### config.mk
export PLATFORM = ihp-sg13g2
export DESIGN_NAME = pieo_enq_tracker
export DESIGN_NICKNAME = d
export VERILOG_FILES = /design/src/rtl/pieo_enq_tracker_pkg.sv /design/src/rtl/pieo_enq_tracker_rr_pick_first.sv /design/src/rtl/pieo_enq_tracker.sv
export SDC_FILE = /design/constraint.sdc
export NUM_CORES = 1
export LEC_CHECK = 0
export ABC_AREA = 1
export ABC_CLOCK_PERIOD_IN_PS = 1000
export CAP_MARGIN = 15
export CORE_AREA = 18 18 81 84
export CTS_BUF_LIST = sg13g2_buf_4 sg13g2_buf_8 sg13g2_buf_16
export CTS_CLUSTER_SIZE = 4
export DETAILED_ROUTE_END_ITERATION = 8
export DIE_AREA = 0 0 99 102
export DONT_BUFFER_PORTS = 1
export PLACE_DENSITY_LB_ADDON = 0.3
export SLEW_MARGIN = 20
export SYNTH_ARGS = -nofsm -noshare
export SYNTH_HDL_FRONTEND = slang
export SYNTH_SLANG_ARGS = --single-unit
### constraint.sdc
create_clock -name clk -period 1 [get_ports clk]
set_input_delay 0.2 -clock clk [delete_from_list [all_inputs] [get_ports clk]]
set_output_delay 0.2 -clock clk [all_outputs]
set_load 0.02 [all_outputs]
### src/rtl/pieo_enq_tracker_pkg.sv
// Shared types and helpers for the PIEO enqueue tracker.
// FSM states, FIFO id type, and round-robin pointer arithmetic.
package pieo_enq_tracker_pkg;

  localparam int DEF_NUM_FIFO = 3;
  localparam int DEF_ID_LOG   = 2;

  typedef logic [DEF_ID_LOG-1:0] fifo_id_t;

  typedef enum logic {
    ST_IDLE  = 1'b0,
    ST_OFFER = 1'b1
  } state_e;

  function automatic int rr_next(
    input int cur,
    input int num
  );
    return (cur + 1 >= num) ? 0 : cur + 1;
  endfunction

endpackage

### src/rtl/pieo_enq_tracker_rr_pick_first.sv
// Rotate-priority encoder: first set request at or above start,
// wrapping past NUM_FIFO-1 back to 0.
module rr_pick_first #(
  parameter int NUM_FIFO = 3,
  parameter int ID_LOG   = 2
) (
  input  logic [NUM_FIFO-1:0] req,
  input  logic [ID_LOG-1:0]   start,
  output logic                found,
  output logic [ID_LOG-1:0]   idx
);

  localparam logic [ID_LOG:0] NF = (ID_LOG+1)'(NUM_FIFO);

  // scan NUM_FIFO positions starting at start, keep the first hit
  always_comb begin
    found = 1'b0;
    idx   = '0;
    for (int k = 0; k < NUM_FIFO; k++) begin
      automatic logic [ID_LOG:0] s;
      automatic logic [ID_LOG-1:0] j;
      s = {1'b0, start} + (ID_LOG+1)'(k);
      if (s >= NF) s = s - NF;
      j = ID_LOG'(s);
      if (!found && req[j]) begin
        found = 1'b1;
        idx   = j;
      end
    end
  end

endmodule

### src/rtl/pieo_enq_tracker.sv
// Round-robin enqueue scheduler sharing one PIEO enqueue port.
// Tracks resident flows so each has at most one element in flight.
module pieo_enq_tracker
  import pieo_enq_tracker_pkg::*;
#(
  parameter int NUM_FIFO = DEF_NUM_FIFO,
  parameter int ID_LOG   = DEF_ID_LOG
) (
  input  logic                clk,
  input  logic                rst,
  input  logic [NUM_FIFO-1:0] fifo_not_empty,
  input  logic                pieo_enq_trigger,
  input  logic                pieo_deq_valid,
  input  logic [ID_LOG-1:0]   pieo_deq_fifo_id,
  output logic                fifos_not_enq_flag,
  output logic [ID_LOG-1:0]   fifo_id,
  output logic [NUM_FIFO-1:0] in_pieo,
  output logic [ID_LOG:0]     in_pieo_count,
  output logic                err
);

  localparam logic [ID_LOG:0] NF = (ID_LOG+1)'(NUM_FIFO);

  state_e              state;
  state_e              state_nxt;
  logic [ID_LOG-1:0]   rr_ptr;
  logic [ID_LOG-1:0]   rr_nxt;
  logic [ID_LOG-1:0]   id_nxt;
  logic                flag_nxt;
  logic [NUM_FIFO-1:0] eligible;
  logic [NUM_FIFO-1:0] in_nxt;
  logic [ID_LOG:0]     cnt_nxt;
  logic                err_nxt;
  logic                found;
  logic [ID_LOG-1:0]   pick;
  logic                enq_fire;

  assign eligible = fifo_not_empty & ~in_pieo;
  assign enq_fire = (state == ST_OFFER) && pieo_enq_trigger;

  rr_pick_first #(
    .NUM_FIFO (NUM_FIFO),
    .ID_LOG   (ID_LOG)
  ) u_pick (
    .req   (eligible),
    .start (rr_ptr),
    .found (found),
    .idx   (pick)
  );

  // residency bitmap: set on enqueue first, then clear on dequeue
  always_comb begin
    in_nxt  = in_pieo;
    err_nxt = err;
    cnt_nxt = '0;
    if (pieo_enq_trigger && state != ST_OFFER) err_nxt = 1'b1;
    if (enq_fire) in_nxt[fifo_id] = 1'b1;
    if (pieo_deq_valid) begin
      if ({1'b0, pieo_deq_fifo_id} >= NF) begin
        err_nxt = 1'b1;
      end else begin
        if (!in_pieo[pieo_deq_fifo_id]) err_nxt = 1'b1;
        in_nxt[pieo_deq_fifo_id] = 1'b0;
      end
    end
    for (int i = 0; i < NUM_FIFO; i++) begin
      cnt_nxt = cnt_nxt + (ID_LOG+1)'(in_nxt[i]);
    end
  end

  // offer FSM: pick in IDLE, hold in OFFER until trigger or withdraw
  always_comb begin
    state_nxt = state;
    flag_nxt  = fifos_not_enq_flag;
    id_nxt    = fifo_id;
    rr_nxt    = rr_ptr;
    unique case (state)
      ST_IDLE: begin
        flag_nxt = 1'b0;
        if (found) begin
          state_nxt = ST_OFFER;
          flag_nxt  = 1'b1;
          id_nxt    = pick;
        end
      end
      ST_OFFER: begin
        if (pieo_enq_trigger) begin
          state_nxt = ST_IDLE;
          flag_nxt  = 1'b0;
          rr_nxt    = ID_LOG'(rr_next(int'(fifo_id), NUM_FIFO));
        end else if (!fifo_not_empty[fifo_id]) begin
          state_nxt = ST_IDLE;
          flag_nxt  = 1'b0;
        end
      end
      default: begin
        state_nxt = ST_IDLE;
        flag_nxt  = 1'b0;
      end
    endcase
  end

  // state, pointer, offer, bitmap, count and sticky error registers
  always_ff @(posedge clk or posedge rst) begin
    if (rst) begin
      state              <= ST_IDLE;
      rr_ptr             <= '0;
      fifos_not_enq_flag <= 1'b0;
      fifo_id            <= '0;
      in_pieo            <= '0;
      in_pieo_count      <= '0;
      err                <= 1'b0;
    end else begin
      state              <= state_nxt;
      rr_ptr             <= rr_nxt;
      fifos_not_enq_flag <= flag_nxt;
      fifo_id            <= id_nxt;
      in_pieo            <= in_nxt;
      in_pieo_count      <= cnt_nxt;
      err                <= err_nxt;
    end
  end

endmodule

### After elaboration in Yosys (flattened, before gate mapping)

Cells that the tools add are included.

| cells by class | value |
|---|---|
| add/subtract/negate cells | 8 |
| magnitude comparators | 12 |
| equality and inequality tests | 1 |
| muxes and demuxes | 38 |
| bitwise gates (word level) | 6 |
| reductions and logical operators | 10 |

Operators by type and width:

| cell | number |
|---|---|
| $mux 1 | 19 |
| $lt 2x3->1 const B | 5 |
| $mux 2 | 7 |
| $bmux 1 s2 | 5 |
| $ge 3x2->1 const B | 3 |
| $mux 3 | 3 |
| $add 2x1->3 const B | 2 |
| $and 3x3->3 | 2 |
| $logic_and 1x1->1 | 6 |
| $not 3->3 | 2 |
| $sub 2x2->2 const B | 3 |
| $demux 1 s2 | 2 |
| $ge 2x1->1 const B | 2 |
| $ge 2x2->1 const B | 2 |
| $pmux 1 s2 | 2 |
| $reduce_and 2->1 | 2 |
| $add 2x1->3 | 1 |
| $add 2x2->3 const B | 1 |
| $ne 3x3->1 const B | 1 |
| $or 3x3->3 | 1 |
| $add 1x1->2 | 1 |
| $logic_not 1->1 | 2 |
| $not 1->1 | 1 |

| word-level totals | value |
|---|---|
| bits in registers | 13 |
| input port bits | 9 |
| output and inout bits | 10 |
| logic and storage cells | 82 |

### Logic depth before layout (Yosys ltp)

| logic depth | value |
|---|---|
| depth after elaboration | 13 |
| gate-level depth with buffers | 10 |

### By module

From an unflattened synthesis, not the netlist that was laid out.

| second synthesis, totals | value |
|---|---|
| cells, all modules | 114 |
| area total of the unflattened synthesis | 1409.8 um2 |

By module, submodules not included:

| module | times used | cells an instance | area each (um2) | sequential area each (um2) |
|---|---|---|---|---|
| pieo_enq_tracker | 1 | 81 | 1152.1 | 587.9 |
| rr_pick_first | 1 | 33 | 257.6 | 0.0 |

### Worst setup path after synthesis

OpenSTA, ideal clock, no wires.

| timing path | value |
|---|---|
| path type | reg-to-reg |
| from | reg in_pieo[0] |
| to | reg fifo_id[0] |
| library setup time | 117 ps |
| data arrival time | 832 ps |
| required time | 883 ps |
| path slack | 51 ps |
| stages on the path, launching flop included | 10 |
| buffers on the path | 0 |
| period minus slack after synthesis | 949 ps |
| path through | dfrbpq_1 -> inv_8 -> nand2_1 -> nand2b_1 -> nand2_1 -> nor2_2 -> a21oi_2 -> inv_1 -> nand2_1 -> nand2_1 |

| on the way | value |
|---|---|
| word-level cells in the longest chain between the ends | 12 |
| elaborated cells on any way between the ends | 19 |
| classes of those cells | 12 x mux; 2 x bitwise; 5 x reduce/logical |

Ends and longest elaborated chain:

| item | line | text |
|---|---|---|
| start, declared | pieo_enq_tracker.sv:17 | `output logic [NUM_FIFO-1:0] in_pieo,` |
| start signal, assigned | pieo_enq_tracker.sv:118 | `in_pieo <= in_nxt;` |
| $not 3->3 * | pieo_enq_tracker.sv:38 | `assign eligible = fifo_not_empty & ~in_pieo;` |
| $and 3x3->3 * | pieo_enq_tracker.sv:38 |  |
| $bmux 1 s2 | pieo_enq_tracker_rr_pick_first.sv:25 | `if (!found && req[j]) begin` |
| $mux 1 (implied by the code) | pieo_enq_tracker_rr_pick_first.sv:25 |  |
| $mux 1 | pieo_enq_tracker_rr_pick_first.sv:25 |  |
| $logic_not 1->1 | pieo_enq_tracker_rr_pick_first.sv:25 |  |
| $logic_and 1x1->1 | pieo_enq_tracker_rr_pick_first.sv:25 |  |
| $mux 1 | pieo_enq_tracker_rr_pick_first.sv:25 |  |
| $logic_not 1->1 | pieo_enq_tracker_rr_pick_first.sv:25 |  |
| $logic_and 1x1->1 | pieo_enq_tracker_rr_pick_first.sv:25 |  |
| $mux 1 | pieo_enq_tracker_rr_pick_first.sv:25 |  |
| $reduce_and 2->1 (no source line) | -- |  |
| end signal, assigned | pieo_enq_tracker.sv:117 | `fifo_id <= id_nxt;` |
| end, declared | pieo_enq_tracker.sv:16 | `output logic [ID_LOG-1:0] fifo_id,` |

Mark *: on every way between the ends. The rest lies on a longest branch, timed or not. The select of a mux whose other input is x is not followed.
A chain may end at the register's enable or synchronous reset.

### Worst setup path in the final report

| timing path | value |
|---|---|
| from | reg state |
| to | reg in_pieo_count[0] |

| on the way | value |
|---|---|
| word-level cells in the longest chain between the ends | 7 |

Ends and longest elaborated chain:

| item | line | text |
|---|---|---|
| start, declared | pieo_enq_tracker.sv:24 | `state_e state;` |
| start signal, assigned | pieo_enq_tracker.sv:114 | `state <= state_nxt;` |
| $logic_and 1x1->1 * | pieo_enq_tracker.sv:39 | `assign enq_fire = (state == ST_OFFER) && pieo_enq_trigger;` |
| $mux 3 * | pieo_enq_tracker.sv:57 | `if (enq_fire) in_nxt[fifo_id] = 1'b1;` |
| $and 3x3->3 (no source line) | -- |  |
| $mux 3 | pieo_enq_tracker.sv:59 | `if ({1'b0, pieo_deq_fifo_id} >= NF) begin` |
| $mux 3 * | pieo_enq_tracker.sv:58 | `if (pieo_deq_valid) begin` |
| via in_nxt[0] | pieo_enq_tracker.sv:31 | `logic [NUM_FIFO-1:0] in_nxt;` |
| $add 1x1->2 * | pieo_enq_tracker.sv:67 | `cnt_nxt = cnt_nxt + (ID_LOG+1)'(in_nxt[i]);` |
| $add 2x1->3 * | pieo_enq_tracker.sv:67 |  |
| via cnt_nxt[0] | pieo_enq_tracker.sv:32 | `logic [ID_LOG:0] cnt_nxt;` |
| end signal, assigned | pieo_enq_tracker.sv:119 | `in_pieo_count <= cnt_nxt;` |
| end, declared | pieo_enq_tracker.sv:18 | `output logic [ID_LOG:0] in_pieo_count,` |

Mark *: on every way through the listed nets, which the timed path passes. The rest lies on a longest branch.

==> load_flow_metrics.sql <==
INSERT INTO impl_metrics (metric_group, metric, value, unit) VALUES
('status', 'status', 'completed', ''),
('hold_path', 'timing.hold.worst.class', 'input port to flop', ''),
('clock_network', 'cts.htree.levels', '1', ''),
('routing', 'metal2_length', '1.39', 'mm'),
('setup_path', 'worst-endpoint-arrival', '1050', 'ps'),
('logic_synthesis', 'synth_cell_types', '22', ''),
('clock_network', 'clock_latency', '170', 'ps'),
('logic_synthesis', 'syn_nets', '108', ''),
('power_and_ir_drop', 'power', '2.19', 'mW'),
('timing', 'final.min_clock_period', '999', 'ps'),
('timing', 'tightestPinTransition', '175', 'ps'),
('logic_synthesis', 'post_synth_instance_area', '0.00132', 'mm²'),
('routing', 'ant_nets', '0', ''),
('floorplan', 'die-width', '99', 'µm'),
('timing', 'fin_skew', '0.853', 'ps'),
('logic_synthesis', 'cell_type_with_the_largest_total_area_after_synthesis', 'sg13g2_dfrbpq_1', ''),
('setup_path', 'timing.critical_path.to_type', 'flop', ''),
('logic_synthesis', 'dominantRegCellSynth', 'sg13g2_dfrbpq_1', ''),
('clock_network', 'tritoncts', 'done', ''),
('clock_network', 'cts-root-to-sink-buffers', '2', ''),
('setup_path', 'cp-start-kind', 'flop', ''),
('finish', 'finish.net_count', '125', ''),
('floorplan', 'tap-cell-count', '0', ''),
('logic_synthesis', 'synth.cells.most_frequent', 'sg13g2_nand2_1, sg13g2_inv_1, sg13g2_dfrbpq_1, sg13g2_nand3_1, sg13g2_nor2_1', ''),
('timing', 'slew_headroom', '93.0', '%'),
('floorplan', 'die-area', '0.0101', 'mm²'),
('placement', 'placement.io_buffers', '0', ''),
('timing', 'rsz0062_at_grt', 'yes', ''),
('finish', 'area_growth_syn_to_layout', '12.9', '%'),
('routing', 'routed.top_layer', 'Metal4', ''),
('logic_synthesis', 'yosysMostFrequentCell', 'sg13g2_nand2_1', ''),
('logic_synthesis', 'post_synth_main_area_contributors', 'sg13g2_dfrbpq_1, sg13g2_nand2_1, sg13g2_inv_1', ''),
('setup_path', 'worstPathCellList', 'nand2_2 > inv_4 > nand3_1 > a22oi_1 > xnor2_1 > buf_1 > xnor2_1', ''),
('timing', 'timing.final.hold_violations', '0', ''),
('power_and_ir_drop', 'cellLeakagePower', '160', 'nW'),
('floorplan', 'fp.dieH', '102', 'µm'),
('routing', 'dr.first_iter.drc_count', '45', ''),
('setup_path', 'timing.rr.start', 'state', ''),
('placement', 'place_congestion', '0.494', ''),
('grt', 'wire_length_of_the_first_global_routing_pass', '4.26', 'mm'),
('setup_path', 'worst_path_max_delay_cell', 'sg13g2_dfrbpq_2', ''),
('routing', 'avgRoutedWirePerCell', '22.1', 'µm'),
('routing', 'post-route-drc-count', '0', ''),
('floorplan', 'initial_core_util', '32.9', '%'),
('floorplan', 'core.rowCount', '17', ''),
('finish', 'antennaDiodeCount', '0', ''),
('clock_network', 'ctsHoldBuffers', '0', ''),
('grt', 'gr-total-overflow', '0', ''),
('placement', 'pre_cts_slack', '-15.1', 'ps'),
('logic_synthesis', 'synth-seq-area-share', '44.6', '%'),
('timing', 'layout_worst_path_cycle_share', '99.9', '%'),
('routing', 'metal3RoutedLength', '1.11', 'mm'),
('routing', 'wl_metal4', '17', 'µm'),
('routing', 'routed-via-count', '629', ''),
('power_and_ir_drop', 'ir_drop', '11900', 'µV'),
('logic_synthesis', 'avg_cell_area_syn', '13.3', 'µm²'),
('logic_synthesis', 'syn-instance-count', '99', ''),
('routing', 'total_wirelength', '2.51', 'mm'),
('timing', 'final.hold.worst_slack', '144', 'ps'),
('setup_path', 'timing.critical_path.fanout_max', '3', ''),
('timing', 'finalWorstSetupSlack', '0.596', 'ps'),
('setup_path', 'worst_setup_path_category', 'flop to flop', ''),
('clock_network', 'tritoncts_num_sinks', '12', ''),
('routing', 'drt_pre_antenna_iters', '4', ''),
('grt', 'largest_net_degree_at_the_start_of_global_routing', '9', ''),
('setup_path', 'r2r_setup_slack', '0.6', 'ps'),
('timing', 'pins_over_their_fanout_limit', '0', ''),
('power_and_ir_drop', 'power_density', '1470', 'mW/mm²'),
('grt', 'global_route.usage.total', '3.93', '%'),
('clock_network', 'path_clk_slew', '40', 'ps'),
('timing', 'fmax', '1000', 'MHz');
==> flip-flops by register name, indices dropped and copies added (netlist names) <==
register	cells
in_pieo	3
rr_ptr	2
in_pieo_count	2
state	1
fifo_id	2
fifos_not_enq_flag	1
err	1
==> cells by family after synthesis <==
group / share of synthesized area [%]
simple gates: 32.8
buf+inv: 10.3
flops: 44.6
compound gates: 8.39
xor+xnor: 3.31
other cells: 0.551
==> area by class of cell <==
type	instances	area (µm²)
Multi-Input combinational cell	66	611
Fill cell	277	2520
Tie cell	1	7.26
Inverter	19	132
Clock buffer	3	43.5
Timing Repair Buffer	13	96.2
Sequential cell	12	597
==> critical path, delay by kind of cell, from the launching register on <==
kind | cells | cell delay, ps
xor+xnor | 2 | 220
flops | 1 | 200
compound gates | 1 | 150
buf+inv | 2 | 140
simple gates | 2 | 170
==> cells in the final DEF, fill, tap and decap left out <==
cell	Yosys	routed
sg13g2_o21ai_1	4	4
sg13g2_a21oi_2	1	1
sg13g2_nand3b_1	1	1
sg13g2_nor2_1	8	5
sg13g2_nor2b_1	5	5
sg13g2_tielo	1	1
sg13g2_nor2_2	1	4
sg13g2_dfrbpq_1	12	7
sg13g2_nand2_2	2	6
sg13g2_inv_1	15	13
sg13g2_buf_4	0	3
sg13g2_inv_2	1	3
sg13g2_buf_2	0	1
sg13g2_dfrbpq_2	0	5
sg13g2_inv_8	1	1
sg13g2_nand4_1	1	1
sg13g2_a21oi_1	3	3
sg13g2_nand2_1	20	16
sg13g2_xnor2_1	3	3
sg13g2_nand2b_1	3	3
sg13g2_nor3_1	2	2
sg13g2_nand3_1	9	9
sg13g2_inv_4	2	2
sg13g2_buf_1	1	12
sg13g2_a22oi_1	3	3
==> power by group <==
part	total (mW)	internal (mW)	switching (mW)
combinational	0.900	0.344	0.556
clock	0.208	0.110	0.0975
sequential	1.08	0.954	0.123
==> metal layers <==
layer | up-vias | GRT usage (%)
Metal1 | 347 | -
Metal5 | - | 0
Metal2 | 276 | 10.3
Metal3 | 6 | 5.83
Metal4 | 0 | 0
==> how the worst max path moves through the flow <==
stage	start	to
after floorplan	in_pieo[0]	fifo_id[0]
after global placement	pieo_enq_trigger	in_pieo_count[1]
after detailed placement	pieo_enq_trigger	in_pieo_count[1]
after CTS	rr_ptr[1]	fifo_id[1]
after global routing	state	in_pieo_count[0]
final	state	in_pieo_count[0]
==> timing repair <==
action | in CTS | in global routing
endpoints found under the setup margin | 3 | 6
gates resized for setup | 3 | 11
pin swaps | 3 | 8
setup buffers | 2 | 2
==> metrics by stage <==
step                cells  TNS, ps  utilization, %
detailed placement    107    -31.0            34.3
floorplan              99        0               -
CTS                   112        0            36.0
finish                114        0            37.1
global route          114     -210            37.1
global placement      107        0            34.3
Power figures use the tool's default switching activity.
